### src/rtl/csr_access_unit.sv
// Sequencer between the execute stage and the OR-combined CSR bus: one
// CSRRW/CSRRS/CSRRC at a time, read -> optional write -> respond.
module csr_access_unit #(
    parameter bit READ_ONLY_CHECK = 1'b1
) (
    input  logic        clk,
    input  logic        rst,
    input  logic        requestValid,
    output logic        requestReady,
    input  logic [1:0]  requestOp,
    input  logic [11:0] requestAddress,
    input  logic [31:0] requestSource,
    input  logic        requestSourceIsZero,
    output logic        responseValid,
    input  logic        responseReady,
    output logic [31:0] responseData,
    output logic        responseIllegal,
    output logic        csrReadEnable,
    output logic [11:0] csrReadAddress,
    input  logic [31:0] csrReadData,
    input  logic        csrRequestOutput,
    output logic        csrWriteEnable,
    output logic [11:0] csrWriteAddress,
    output logic [31:0] csrWriteData
);

    localparam logic [1:0] ST_IDLE    = 2'd0;
    localparam logic [1:0] ST_READ    = 2'd1;
    localparam logic [1:0] ST_WRITE   = 2'd2;
    localparam logic [1:0] ST_RESPOND = 2'd3;

    localparam logic [1:0] OP_RW = 2'b01;
    localparam logic [1:0] OP_RS = 2'b10;
    localparam logic [1:0] OP_RC = 2'b11;

    logic [1:0]  state_q,        state_d;
    logic [1:0]  op_q,           op_d;
    logic [11:0] addr_q,         addr_d;
    logic [31:0] src_q,          src_d;
    logic        src_zero_q,     src_zero_d;
    logic [31:0] old_q,          old_d;
    logic        req_ready_q,    req_ready_d;
    logic        rd_en_q,        rd_en_d;
    logic        wr_en_q,        wr_en_d;
    logic [31:0] wr_data_q,      wr_data_d;
    logic        resp_valid_q,   resp_valid_d;
    logic [31:0] resp_data_q,    resp_data_d;
    logic        resp_illegal_q, resp_illegal_d;

    logic        write_needed_s;
    logic        illegal_s;
    logic [31:0] new_value_s;

    // Decode of the latched operation against the live bus response during READ
    always_comb begin
        write_needed_s = (op_q == OP_RW) ||
                         (((op_q == OP_RS) || (op_q == OP_RC)) && !src_zero_q);
        illegal_s = (op_q == 2'b00) || !csrRequestOutput ||
                    ((READ_ONLY_CHECK == 1'b1) && write_needed_s && (addr_q[11:10] == 2'b11));
        case (op_q)
            OP_RW:   new_value_s = src_q;
            OP_RS:   new_value_s = csrReadData | src_q;
            OP_RC:   new_value_s = csrReadData & ~src_q;
            default: new_value_s = csrReadData;
        endcase
    end

    // Next-state and next-output computation; strobes follow the next state
    // so every bus/pipeline output comes straight from a flop.
    always_comb begin
        state_d        = state_q;
        op_d           = op_q;
        addr_d         = addr_q;
        src_d          = src_q;
        src_zero_d     = src_zero_q;
        old_d          = old_q;
        wr_data_d      = wr_data_q;
        resp_data_d    = resp_data_q;
        resp_illegal_d = resp_illegal_q;
        case (state_q)
            ST_IDLE: begin
                if (requestValid && req_ready_q) begin
                    op_d       = requestOp;
                    addr_d     = requestAddress;
                    src_d      = requestSource;
                    src_zero_d = requestSourceIsZero;
                    state_d    = ST_READ;
                end else begin
                    state_d = ST_IDLE;
                end
            end
            ST_READ: begin
                old_d = csrReadData;
                if (illegal_s) begin
                    state_d        = ST_RESPOND;
                    resp_data_d    = 32'h0000_0000;
                    resp_illegal_d = 1'b1;
                end else if (write_needed_s) begin
                    state_d   = ST_WRITE;
                    wr_data_d = new_value_s;
                end else begin
                    state_d        = ST_RESPOND;
                    resp_data_d    = csrReadData;
                    resp_illegal_d = 1'b0;
                end
            end
            ST_WRITE: begin
                state_d        = ST_RESPOND;
                resp_data_d    = old_q;
                resp_illegal_d = 1'b0;
            end
            ST_RESPOND: begin
                if (responseReady) begin
                    state_d        = ST_IDLE;
                    resp_data_d    = 32'h0000_0000;
                    resp_illegal_d = 1'b0;
                end else begin
                    state_d = ST_RESPOND;
                end
            end
            default: begin
                state_d = ST_IDLE;
            end
        endcase
        req_ready_d  = (state_d == ST_IDLE);
        rd_en_d      = (state_d == ST_READ);
        wr_en_d      = (state_d == ST_WRITE);
        resp_valid_d = (state_d == ST_RESPOND);
    end

    // State and output registers with synchronous reset
    always_ff @(posedge clk) begin
        if (rst) begin
            state_q        <= ST_IDLE;
            op_q           <= 2'b00;
            addr_q         <= 12'h000;
            src_q          <= 32'h0000_0000;
            src_zero_q     <= 1'b0;
            old_q          <= 32'h0000_0000;
            req_ready_q    <= 1'b1;
            rd_en_q        <= 1'b0;
            wr_en_q        <= 1'b0;
            wr_data_q      <= 32'h0000_0000;
            resp_valid_q   <= 1'b0;
            resp_data_q    <= 32'h0000_0000;
            resp_illegal_q <= 1'b0;
        end else begin
            state_q        <= state_d;
            op_q           <= op_d;
            addr_q         <= addr_d;
            src_q          <= src_d;
            src_zero_q     <= src_zero_d;
            old_q          <= old_d;
            req_ready_q    <= req_ready_d;
            rd_en_q        <= rd_en_d;
            wr_en_q        <= wr_en_d;
            wr_data_q      <= wr_data_d;
            resp_valid_q   <= resp_valid_d;
            resp_data_q    <= resp_data_d;
            resp_illegal_q <= resp_illegal_d;
        end
    end

    // A reset landing in the WRITE cycle must not commit the abandoned write.
    assign csrWriteEnable  = wr_en_q && !rst;
    assign requestReady    = req_ready_q;
    assign csrReadEnable   = rd_en_q;
    assign csrReadAddress  = addr_q;
    assign csrWriteAddress = addr_q;
    assign csrWriteData    = wr_data_q;
    assign responseValid   = resp_valid_q;
    assign responseData    = resp_data_q;
    assign responseIllegal = resp_illegal_q;

endmodule
### config.mk
export PLATFORM = asap7
export DESIGN_NAME = csr_access_unit
export DESIGN_NICKNAME = d
export VERILOG_FILES = /design/src/rtl/csr_access_unit.sv
export SDC_FILE = /design/constraint.sdc
export NUM_CORES = 1
export LEC_CHECK = 0
export BUFFER_PORTS_ARGS = -buffer_cell BUFx2_ASAP7_75t_R
export CORE_MARGIN = 2
export CORE_UTILIZATION = 60
export CORNER = BC
export DETAILED_ROUTE_END_ITERATION = 8
export MAX_ROUTING_LAYER = M5
export PLACE_DENSITY = 0.87
export SLEW_MARGIN = 40
export SYNTH_ARGS = -nofsm -noshare
export SYNTH_HDL_FRONTEND = slang
export SYNTH_SLANG_ARGS = --single-unit
export TNS_END_PERCENT = 1
### constraint.sdc
# times in ps, capacitances in fF
create_clock -name clk -period 290 [get_ports clk]
set_input_delay 43.5 -clock clk [delete_from_list [all_inputs] [get_ports clk]]
set_output_delay 43.5 -clock clk [all_outputs]
set_load 1 [all_outputs]
### asap7_excerpts/config.mk
# Some lines of asap7/config.mk
# The design's config.mk overrides what is set with ?=.
export DONT_USE_CELLS          = *x1p*_ASAP7* *xp*_ASAP7*
export DONT_USE_CELLS          += SDF* ICG*
export MIN_ROUTING_LAYER       ?= M2
export MIN_CLK_ROUTING_LAYER   ?= M4
export MAX_ROUTING_LAYER       ?= M7
### asap7_excerpts/tech.lef
# Some lines of asap7/lef/asap7_tech_1x_201209.lef
LAYER M2
  TYPE ROUTING ;
  DIRECTION HORIZONTAL ;
  WIDTH 0.018 ;
  PITCH 0.045 0.036 ;
END M2
LAYER M3
  TYPE ROUTING ;
  DIRECTION VERTICAL ;
  PITCH 0.036 ;
  WIDTH 0.018 ;
END M3
LAYER M4
  TYPE ROUTING ;
  DIRECTION HORIZONTAL ;
  PITCH 0.048 ;
  WIDTH 0.024 ;
END M4
LAYER M5
  TYPE ROUTING ;
  DIRECTION VERTICAL ;
  PITCH 0.048 ;
  WIDTH 0.024 ;
END M5
LAYER M6
  TYPE ROUTING ;
  DIRECTION HORIZONTAL ;
  PITCH 0.064 ;
  WIDTH 0.032 ;
END M6
LAYER M7
  TYPE ROUTING ;
  DIRECTION VERTICAL ;
  PITCH 0.064 ;
  WIDTH 0.032 ;
  TYPE ROUTING ;
  DIRECTION VERTICAL ;
END M7
# Some lines of asap7/lef/asap7sc7p5t_28_R_1x_220121a.lef
SITE asap7sc7p5t
  CLASS CORE ;
  SIZE 0.054 BY 0.270 ;
END asap7sc7p5t
### asap7_excerpts/setRC.tcl
# Some lines of asap7/setRC.tcl
# kohm/um and fF/um, for estimates until the routed wires are extracted.
set_layer_rc -layer M2 -resistance 4.62311E-02 -capacitance 1.84542E-01
set_layer_rc -layer M3 -resistance 3.63251E-02 -capacitance 1.53955E-01
set_layer_rc -layer M4 -resistance 2.03083E-02 -capacitance 1.89434E-01
set_layer_rc -layer M5 -resistance 1.93005E-02 -capacitance 1.71593E-01
set_layer_rc -layer M6 -resistance 1.18619E-02 -capacitance 1.76146E-01
set_layer_rc -layer M7 -resistance 1.25311E-02 -capacitance 1.47030E-01
set_wire_rc -signal -resistance 3.23151E-02 -capacitance 1.73323E-01
set_wire_rc -clock -resistance 5.13971E-02 -capacitance 1.44549E-01
### asap7_excerpts/cells.lib
/* Excerpt of the cell library that the flow read, with its values unchanged. It holds, for a
   selection of cell families, the type with the most instances after synthesis (run 1). Some cells
   of the worst setup path after layout (run 1) are included. Delay tables are given for some arcs
   of that path, cut to the rows and columns near its slews and loads. Where several tables fit an
   arc's edges, the slowest sets its delay; tables that set no delay on this path are left out. All
   files have the units and conditions of the first. Everything else is left out. */
/* asap7/lib/NLDM/asap7sc7p5t_INVBUF_RVT_FF_nldm_220122.lib.gz */
library (asap7sc7p5t_INVBUF_RVT_FF_nldm_211120) {
  delay_model : table_lookup;
  capacitive_load_unit (1,ff);
  leakage_power_unit : "1pW";
  time_unit : "1ps";
  voltage_unit : "1V";
  input_threshold_pct_fall : 50;
  input_threshold_pct_rise : 50;
  nom_temperature : 0;
  nom_voltage : 0.77;
  output_threshold_pct_fall : 50;
  output_threshold_pct_rise : 50;
  slew_lower_threshold_pct_fall : 10;
  slew_lower_threshold_pct_rise : 10;
  slew_upper_threshold_pct_fall : 90;
  slew_upper_threshold_pct_rise : 90;
  operating_conditions (PVT_0P77V_0C) {
    process : 1;
    temperature : 0;
    voltage : 0.77;
  }
  cell (INVx1_ASAP7_75t_R) {
    area : 0.04374;
    leakage_power () {
      value : 32.6162;
    }
    pin (Y) {
      direction : output;
      function : "!A";
      max_capacitance : 46.08;
    }
    pin (A) {
      direction : input;
      capacitance : 0.683716;
    }
  }
}
/* asap7/lib/NLDM/asap7sc7p5t_OA_RVT_FF_nldm_211120.lib.gz */
library (asap7sc7p5t_OA_RVT_FF_nldm_211120) {
  lu_table_template (delay_template_7x7_x1) {
    variable_1 : input_net_transition;
    variable_2 : total_output_net_capacitance;
  }
  cell (OA211x2_ASAP7_75t_R) {
    area : 0.11664;
    leakage_power () {
      value : 109.87;
    }
    pin (Y) {
      direction : output;
      function : "(A1 * B * C) + (A2 * B * C)";
      max_capacitance : 92.16;
    }
    pin (A1) {
      direction : input;
      capacitance : 0.541166;
    }
    pin (A2) {
      direction : input;
      capacitance : 0.570419;
    }
    pin (B) {
      direction : input;
      capacitance : 0.437017;
    }
    pin (C) {
      direction : input;
      capacitance : 0.447261;
    }
  }
  cell (OA221x2_ASAP7_75t_R) {
    area : 0.23328;
    pin (Y) {
      direction : output;
      function : "(A1 * B1 * C) + (A1 * B2 * C) + (A2 * B1 * C) + (A2 * B2 * C)";
      max_capacitance : 92.16;
      timing () {
        related_pin : "B2";
        timing_sense : positive_unate;
        timing_type : combinational;
        when : "(A1 * !A2 * !B1 * C)";
        cell_fall (delay_template_7x7_x1) {
          index_1 ("40, 80, 160");
          index_2 ("1.44, 2.88");
          values ( \
            "33.0725, 35.8975", \
            "42.0717, 45.0898", \
            "55.3093, 58.633" \
          );
        }
      }
    }
    pin (A1) {
      direction : input;
      capacitance : 0.961795;
    }
    pin (A2) {
      direction : input;
      capacitance : 1.02501;
    }
    pin (B1) {
      direction : input;
      capacitance : 0.942725;
    }
    pin (B2) {
      direction : input;
      capacitance : 1.00898;
    }
    pin (C) {
      direction : input;
      capacitance : 0.985599;
    }
  }
}
/* asap7/lib/NLDM/asap7sc7p5t_SIMPLE_RVT_FF_nldm_211120.lib.gz */
library (asap7sc7p5t_SIMPLE_RVT_FF_nldm_250407) {
  lu_table_template (delay_template_7x7) {
    variable_1 : input_net_transition;
    variable_2 : total_output_net_capacitance;
  }
  cell (AND2x2_ASAP7_75t_R) {
    area : 0.08748;
    pin (Y) {
      direction : output;
      function : "(A * B)";
      max_capacitance : 92.16;
      timing () {
        related_pin : "A";
        timing_sense : positive_unate;
        timing_type : combinational;
        cell_fall (delay_template_7x7) {
          index_1 ("40, 80");
          index_2 ("1.44, 2.88, 5.76");
          values ( \
            "25.0816, 27.4386, 31.3662", \
            "32.54, 35.0937, 39.1746" \
          );
        }
      }
    }
    pin (A) {
      direction : input;
      capacitance : 0.565527;
    }
    pin (B) {
      direction : input;
      capacitance : 0.577011;
    }
  }
  cell (NAND2x1_ASAP7_75t_R) {
    area : 0.08748;
    cell_leakage_power : 73.0228;
    leakage_power () {
      value : 73.0228;
    }
    pin (Y) {
      direction : output;
      function : "(!A) + (!B)";
      max_capacitance : 46.08;
    }
    pin (A) {
      direction : input;
      capacitance : 1.07898;
    }
    pin (B) {
      direction : input;
      capacitance : 1.08055;
    }
  }
  cell (OR3x1_ASAP7_75t_R) {
    area : 0.08748;
    pin (Y) {
      direction : output;
      function : "(A) + (B) + (C)";
      max_capacitance : 46.08;
      timing () {
        related_pin : "A";
        timing_sense : positive_unate;
        timing_type : combinational;
        cell_fall (delay_template_7x7) {
          index_1 ("10, 20, 40");
          index_2 ("2.88, 5.76, 11.52");
          values ( \
            "26.045, 33.4353, 47.1098", \
            "28.8915, 36.2849, 49.9621", \
            "33.542, 41.0852, 54.8386" \
          );
        }
      }
    }
    pin (A) {
      direction : input;
      capacitance : 0.653695;
    }
    pin (B) {
      direction : input;
      capacitance : 0.613187;
    }
    pin (C) {
      direction : input;
      capacitance : 0.646268;
    }
  }
}
/* asap7/lib/NLDM/asap7sc7p5t_SEQ_RVT_FF_nldm_220123.lib */
library (asap7sc7p5t_SEQ_RVT_FF_nldm_220123) {
  lu_table_template (delay_template_7x7) {
    variable_1 : input_net_transition;
    variable_2 : total_output_net_capacitance;
  }
  cell (DFFHQNx1_ASAP7_75t_R) {
    area : 0.2916;
    leakage_power () {
      value : 150.698;
    }
    pin (QN) {
      direction : output;
      function : "IQN";
      max_capacitance : 46.08;
      timing () {
        related_pin : "CLK";
        timing_sense : non_unate;
        timing_type : rising_edge;
        cell_fall (delay_template_7x7) {
          index_1 ("5, 10, 20");
          index_2 ("5.76, 11.52, 23.04");
          values ( \
            "50.4255, 65.2031, 92.4605", \
            "51.954, 66.7169, 93.9906", \
            "54.6668, 69.46, 96.7046" \
          );
        }
      }
    }
    pin (CLK) {
      direction : input;
      capacitance : 0.52201;
    }
    pin (D) {
      direction : input;
      capacitance : 0.62135;
    }
    ff (IQN,IQNN) {
      clocked_on : "CLK";
      next_state : "!D";
    }
  }
}
## Use of the excerpt's cells after synthesis (run 1)

Cells by type:

| cell | count | total area (µm²) |
|---|---|---|
| DFFHQNx1 | 150 | 43.740 |
| INVx1 | 145 | 6.342 |
| NAND2x1 | 117 | 10.235 |
| OA211x2 | 114 | 13.297 |
| OA221x2 | 32 | 7.465 |
| OR3x1 | 32 | 2.799 |
| AND2x2 | 29 | 2.537 |
| types not in the excerpt (21) | 237 | 24.815 |
| total | 856 | 111.231 |

## Cell delays on the worst setup path of the routed design (run 1)

With extracted wires. A load is pins plus wire; the timer also models wire resistance, so a delay can differ from the table's value at that load.

| start of the path | value |
|---|---|
| kind | register -> register |
| launch clock arrival | 61.9 ps |

Arc by arc:

| cell | timing arc | edge in and out | wire delay to the input (ps) | slew at the input (ps) | load (fF) | arc delay (ps) |
|---|---|---|---|---|---|---|
| DFFHQNx1 | CLK -> QN | rise -> fall | 0.0 | 12.8 | 7.68 | 57.4 |
| AND2x2 | A -> Y | fall -> fall | 0.5 | 49.1 | 4.10 | 30.7 |
| OR3x1 | A -> Y | fall -> fall | 0.2 | 15.1 | 2.89 | 27.4 |
| AND2x2 | B -> Y | fall -> fall | 0.4 | 19.9 | 39.55 | 60.6 |
| OA221x2 | B2 -> Y | fall -> fall | 8.3 | 113.2 | 0.71 | 46.0 |

| at the end point | value |
|---|---|
| data arrival time | 293.4 ps |
| data required time | 348.4 ps |
| slack | 55.0 ps |

==> results of run 1 <==
worst paths after layout:
| kind | slack [ps] | endpoint | start | depth (start not counted) |
|---|---|---|---|---|
| worst max-delay path | 55 | responseData[7] | op_q[1] | 4 |
| worst min-delay path | 4 | src_q[17] | requestSource[17] | 2 |
| worst max register to register | 55 | responseData[7] | op_q[1] | 4 |
| worst min register to register | 41 | csrWriteData[22] | csrWriteData[22] | 1 |
per-stage QoR:
| stage | total power, uW | cells | utilization, % | setup slack [ps] | hold slack (ps) |
|---|---|---|---|---|---|
| 3_3_place_gp | 3101 | 1057 | 67.42 | 59.49 | 40.43 |
| 4_1_cts | 4119 | 1109 | 72.22 | 59.47 | 0.1778 |
| 6_report | 4130 | 1135 | 73.27 | 55.03 | 4.103 |
| 2_1_floorplan | 2897 | 856 | - | 104.9 | 39.05 |
| 5_1_grt | 4243 | 1135 | 73.27 | 49.05 | 0.8662 |
| 3_5_place_dp | 3122 | 1057 | 67.42 | 55.85 | 40.73 |
routing by layer:
| layer | up-vias | part of all wire (%) | track usage (%) |
|---|---|---|---|
| M1 | 3258 | - | - |
| M2 | 4427 | 34 | 21.37 |
| M3 | 634 | 49 | 20.51 |
| M4 | 116 | 12 | 4.185 |
| M5 | 0 | 4.7 | 3.401 |
| M6 | 0 | 0 | - |
| M7 | - | 0 | - |
critical path: cells and delay by family, from the launching register on:
| kind | cells | cell delay, ps |
|---|---|---|
| AO/OA/AOI/OAI | 1 | 46 |
| flip-flops | 1 | 57 |
| AND/OR/NAND/NOR | 3 | 119 |
synth_stat cells:
cell / instances
OA22x2: 20
XOR2x2: 9
AOI21x1: 1
OAI22x1: 1
BUFx6f: 9
AO21x1: 12
BUFx2: 66
INVx2: 1
OAI21x1: 2
AO32x1: 32
NOR2x1: 6
AND4x1: 1
AOI22x1: 1
NOR3x1: 2
AND2x2: 29
BUFx3: 13
NAND2x1: 117
OA221x2: 32
DFFHQNx1: 150
OR5x1: 1
OA211x2: 114
OR4x1: 1
OR2x2: 1
BUFx12f: 2
OR3x1: 32
INVx1: 145
AOI211x1: 3
OA21x2: 53
flip-flops by register name (all words and copies together) (netlist names):
register / flops
state_q: 2
op_q: 2
src_q: 32
responseData: 32
responseIllegal: 1
wr_en_q: 1
csrWriteData: 32
csrReadEnable: 1
old_q: 32
src_zero_q: 1
csrReadAddress: 12
responseValid: 1
requestReady: 1
placed cells by master (no fill, tap or decap):
cell / count
BUFx4f: 3
OAI22x1: 1
INVx2: 2
AOI22x1: 1
BUFx24: 6
BUFx3: 13
NAND2x1: 117
XOR2x2: 9
NOR3x1: 2
BUFx12: 2
OA22x2: 20
OR3x1: 32
AOI21x1: 1
AO32x1: 32
AND2x2: 29
OA211x2: 114
INVx3: 2
OR2x2: 1
AOI211x1: 3
BUFx6f: 4
INVx6: 1
BUFx2: 223
BUFx4: 1
OAI21x1: 2
OR4x2: 1
DFFHQNx1: 150
OR5x2: 1
BUFx10: 16
NOR2x1: 6
AO21x1: 12
AND4x1: 1
OA21x2: 53
INVx1: 144
OA221x2: 32
report_power, final:
group / internal [uW] / leakage, uW / switching, uW / total, uW
Sequential: 1250 / 0.0244 / 179 / 1430
Combinational: 839 / 0.0501 / 857 / 1700
Clock: 681 / 0.00690 / 323 / 1000
Total: 2770 / 0.0814 / 1360 / 4130
final cells by class:
| cell class | instances | area, um2 | area share [%] |
|---|---|---|---|
| multi-input cells | 470 | 53.33 | 40.59 |
| flip-flops and latches | 150 | 43.74 | 33.29 |
| repair buffers | 239 | 17.90 | 13.63 |
| clock buffers | 29 | 6.882 | 5.237 |
| inverters | 146 | 6.415 | 4.882 |
| well taps | 98 | 2.858 | 2.175 |
| clock inverters | 3 | 0.2624 | 0.1997 |
timing repair:
action                                  CTS  global route
endpoints found under the hold margin    22            26
endpoints found under the setup margin    0             0
hold buffers                             20            26
resized for setup                         0             0
cell families (layout without fill, tap and decap cells):
logic type             Yosys count  in the layout
XOR/XNOR                         9              9
buffers and inverters          236            417
flip-flops                     150            150
AO/OA/AOI/OAI                  271            271
AND/OR/NAND/NOR                190            190
==> results_dict.tcl, run 1 <==
set metrics [dict create \
    grt_pass1_vias 7555 \
    synth_cells 856 \
    vdd_drop_max_mv 8.832 \
    maxSlewHeadroom_pct 50.83 \
    ys_seq_area_share_pct 39.32 \
    synth-compound-area-share_pct 31.50 \
    p_leak_uw 0.08140 \
    yosys.cell_types.count 28 \
    routed_wl_um 2675 \
    cts_tree "done" \
    crit_slowest_cell "AND2x2" \
    grt_first_pass_wirelength_um 3992 \
    grt_util_all_layers_pct 13.22 \
    hold_class "in -> reg" \
    grt_max_degree 81 \
    clock_path_buffers 2 \
    start_util_pct 62.03 \
    htreeDepth 4 \
    dieHeight_um 17.62 \
    wl_per_cell_um 2.357 \
    cts_buffers 17 \
    critPathMaxFanout 32 \
    rsz0062_at_grt "false" \
    drtAntennaViolNets 0 \
    yosys_warnings 1 \
    synth_comb_area_leader "compound AO/OA/AOI/OAI gates" \
    std_cell_rows 49 \
    drc 0 \
    synthXorXnorAreaFrac_pct 1.298 \
    synth.area.top_cells "DFFHQNx1, OA211x2, NAND2x1, OA221x2, INVx1" \
    vias 8435 \
    core_um2 179.3 \
    drive_gt1_share_pct 51.40 \
    area_growth_pct 18.13 \
    wl_m3_um 1304 \
    finalSetupViolCount 0 \
    finClkSkew_ps 4.703 \
    synth-seq-cells 150 \
    nFillCells 878 \
    via_per_inst 7.432 \
    path_common_cell "AND2x2" \
    gp_congestion 0.6192 \
    antenna_cells 0 \
    wl_m2_um 915 \
    arrival_ps 293 \
    cp-start-kind "flop" \
    syn_area_per_cell_um2 0.1299 \
    route.m4.wl_um 329 \
    drt_first_pass_iters 4 \
    hpwl_um 1811 \
    port_buffers 176 \
    cp_data_required_time_ps 348 \
    clk_latency_ps 63 \
    cts_num_sinks 150 \
    design_area_um2 131.4 \
    status "complete, no violations" \
    power_density_nw_per_um2 31430 \
    slowest_delay_ps 61 \
    cap_violations 0 \
    die_area_um2 310.3 \
    clk_pin_slew_ps 13 \
    post-route-min-period_ps 235.0 \
    cts_root_buf "BUFx4" \
    first_iter_violations 241 \
    die_w_um 17.62 \
    drv_slew 0 \
    cp_cell_sequence "AND2x2 -> OR3x1 -> AND2x2 -> OA221x2" \
    critPathKind "reg -> reg" \
    finalHoldViolCount 0 \
    cp-end-kind "flop" \
    syn-cell-area_um2 111.2 \
    finalCritPeriodShare_pct 81.02 \
    worstMarginPinSlew_ps 157.3 \
    synthSimpleGateAreaFrac_pct 15.13 \
    synth_largest_area_cell "DFFHQNx1" \
    setup_tns_ps 0 \
    fmax_mhz 4256 \
    dpl_cell_area_um2 120.9 \
    cts_setup_buffers 0 \
    final_nets 1108 \
    yosys.area.top_type_share_pct 39.32 \
    num_io_pins 177 \
    syn-num-nets 940 \
    synthAdderAreaFrac_pct 0 \
    gr-total-overflow 0 \
]
Note: power is estimated with default switching activity, not from simulation.
==> inputs of run 2 (changes only) <==
--- a/config.mk
+++ b/config.mk
@@ -7,11 +7,11 @@
 export LEC_CHECK = 0
 export BUFFER_PORTS_ARGS = -buffer_cell BUFx2_ASAP7_75t_R
 export CORE_MARGIN = 2
-export CORE_UTILIZATION = 60
+export CORE_UTILIZATION = 51
 export CORNER = BC
 export DETAILED_ROUTE_END_ITERATION = 8
 export MAX_ROUTING_LAYER = M5
-export PLACE_DENSITY = 0.87
+export PLACE_DENSITY = 0.79
 export SLEW_MARGIN = 40
 export SYNTH_ARGS = -nofsm -noshare
 export SYNTH_HDL_FRONTEND = slang
==> constraint.sdc (replaced) <==
# times in ps, capacitances in fF
create_clock -name clk -period 200 [get_ports clk]
set_input_delay 30 -clock clk [delete_from_list [all_inputs] [get_ports clk]]
set_output_delay 30 -clock clk [all_outputs]
set_load 1 [all_outputs]
==> run 2 against run 1 <==
  * Setup slack worse by 51 ps
  * Power is 45% higher
  * Register-to-register slack worse by 51 ps
  * Clock skew is 1.0 ps lower
  * Sequential share of layout area is 1.4 points lower
  * First-iteration DRC count is 9.1% lower
==> results_dict.tcl, run 2 (synthesis results as in run 1) <==
set metrics [dict create \
    status "complete, no violations" \
    drtAntennaViolNets 0 \
    grt_util_all_layers_pct 12.05 \
    grt_first_pass_wirelength_um 4146 \
    antenna_cells 0 \
    core_um2 214.2 \
    critPathKind "reg -> reg" \
    cts_tree "done" \
    cp-end-kind "flop" \
    arrival_ps 250 \
    final_cell_mix "BUFx2, DFFHQNx1, INVx1" \
    gr-total-overflow 0 \
    area_growth_pct 23.12 \
    grt_max_degree 41 \
    std_cell_rows 54 \
    maxSlewHeadroom_pct 76.55 \
    critPathBufInv 2 \
    die_w_um 18.77 \
    drv_slew 0 \
    routed_wl_um 2694 \
    cts_root_buf "BUFx4" \
    design_area_um2 137.0 \
    finClkSkew_ps 3.654 \
    cap_violations 0 \
    dpl_cell_area_um2 123.3 \
    clk_pin_slew_ps 12 \
    power_density_nw_per_um2 43660 \
    timing.final.ws_setup_ps 4.155 \
    finalCritPeriodShare_pct 97.92 \
    grt_pass1_vias 8010 \
    critical-path-top-delay-family "simple AND/OR/NAND/NOR gates" \
    p_leak_uw 0.08554 \
    clock_path_buffers 2 \
    finalSetupViolCount 0 \
    setup_tns_ps 0 \
    post-route-min-period_ps 195.8 \
    finish.utilization_pct 63.95 \
    cp-start-kind "flop" \
    hold_class "in -> reg" \
    hpwl_um 1903 \
    vdd_drop_max_mv 11.93 \
    layout_commonest_cell "BUFx2" \
    num_io_pins 177 \
    cts_resized 0 \
    critPathMaxFanout 32 \
    finalHoldViolCount 0 \
    rsz0062_at_grt "false" \
    gp_congestion 0.6673 \
    start_util_pct 51.94 \
    cts_buffers 17 \
    dp.cells 1083 \
    fin_cells 1212 \
    first_iter_violations 219 \
    vias 8545 \
    final_nets 1175 \
    drc 0 \
    detailedPlace.worstSlack_ps 11.37 \
    wl_per_cell_um 2.223 \
    fmax_mhz 5106 \
    crit_slowest_cell "OR4x2" \
    via_per_inst 7.050 \
    clk_latency_ps 63 \
    dieHeight_um 18.77 \
    cp_cell_sequence "INVx1 -> OR4x2 -> BUFx6f -> NAND2x1 -> OA211x2" \
    drive_gt1_share_pct 54.35 \
    worstMarginPinSlew_ps 75.02 \
    slowest_delay_ps 45 \
    htreeDepth 4 \
    drt_first_pass_iters 4 \
    port_buffers 176 \
    die_area_um2 352.2 \
    cp_data_required_time_ps 254 \
    cts_num_sinks 150 \
]
[run 2: cell count changes in the layout (fill, tap and decap cells not counted), sizes merged]
cell  previous run  this run
BUF            268       333
INV            149       151
[run 2: worst paths after layout]
check	start	to	slack, ps	cells past startpoint
setup reg to reg	state_q[1]	src_q[10]	4	5
hold / removal	csrReadData[22]	old_q[22]	4	3
hold reg to reg	csrWriteData[22]	csrWriteData[22]	41	1
setup / recovery	state_q[1]	src_q[10]	4	5
[run 2: through the flow]
stage | total power [uW] | hold slack, ps
CTS | 5988 | 2.421
floorplan | 4200 | 39.05
detailed placement | 4607 | 40.83
global placement | 4582 | 40.60
finish | 5979 | 4.220
global route | 6167 | 1.133
[run 2: metal layers]
metal	routed length, um	part of all wire, %	GRT usage (%)	vias up
M1	-	-	-	3392
M2	982	36	19.93	4502
M3	1293	48	18.46	543
M4	296	11	3.817	108
M5	122	4.5	2.959	0
M6	0	0	-	0
M7	0	0	-	-
[run 2: where the power goes]
part           switching [uW]  total [uW]  leakage, uW  internal [uW]
clock network             472        1360      0.00629            888
logic                    1260        2550       0.0549           1300
registers                 254        2070       0.0244           1810
[run 2: timing repair]
item | 4_1_cts | 5_1_grt
hold endpoints to repair | 55 | 0
endpoints found under the setup margin | 0 | 0
hold buffers | 97 | 0
setup buffers | 0 | 0
[run 2: tightest hold or removal path: stages]
cell,delay (ps)
BUFx2,10
BUFx2,15
OA211x2,22
[run 2: layout make-up]
class / instances / area (um2)
flip-flops and latches: 150 / 43.74
multi-input cells: 470 / 53.33
inverters: 146 / 6.415
clock buffers: 27 / 6.167
clock inverters: 5 / 0.4228
well taps: 108 / 3.149
fillers: 1077 / 77.20
repair buffers: 306 / 23.72
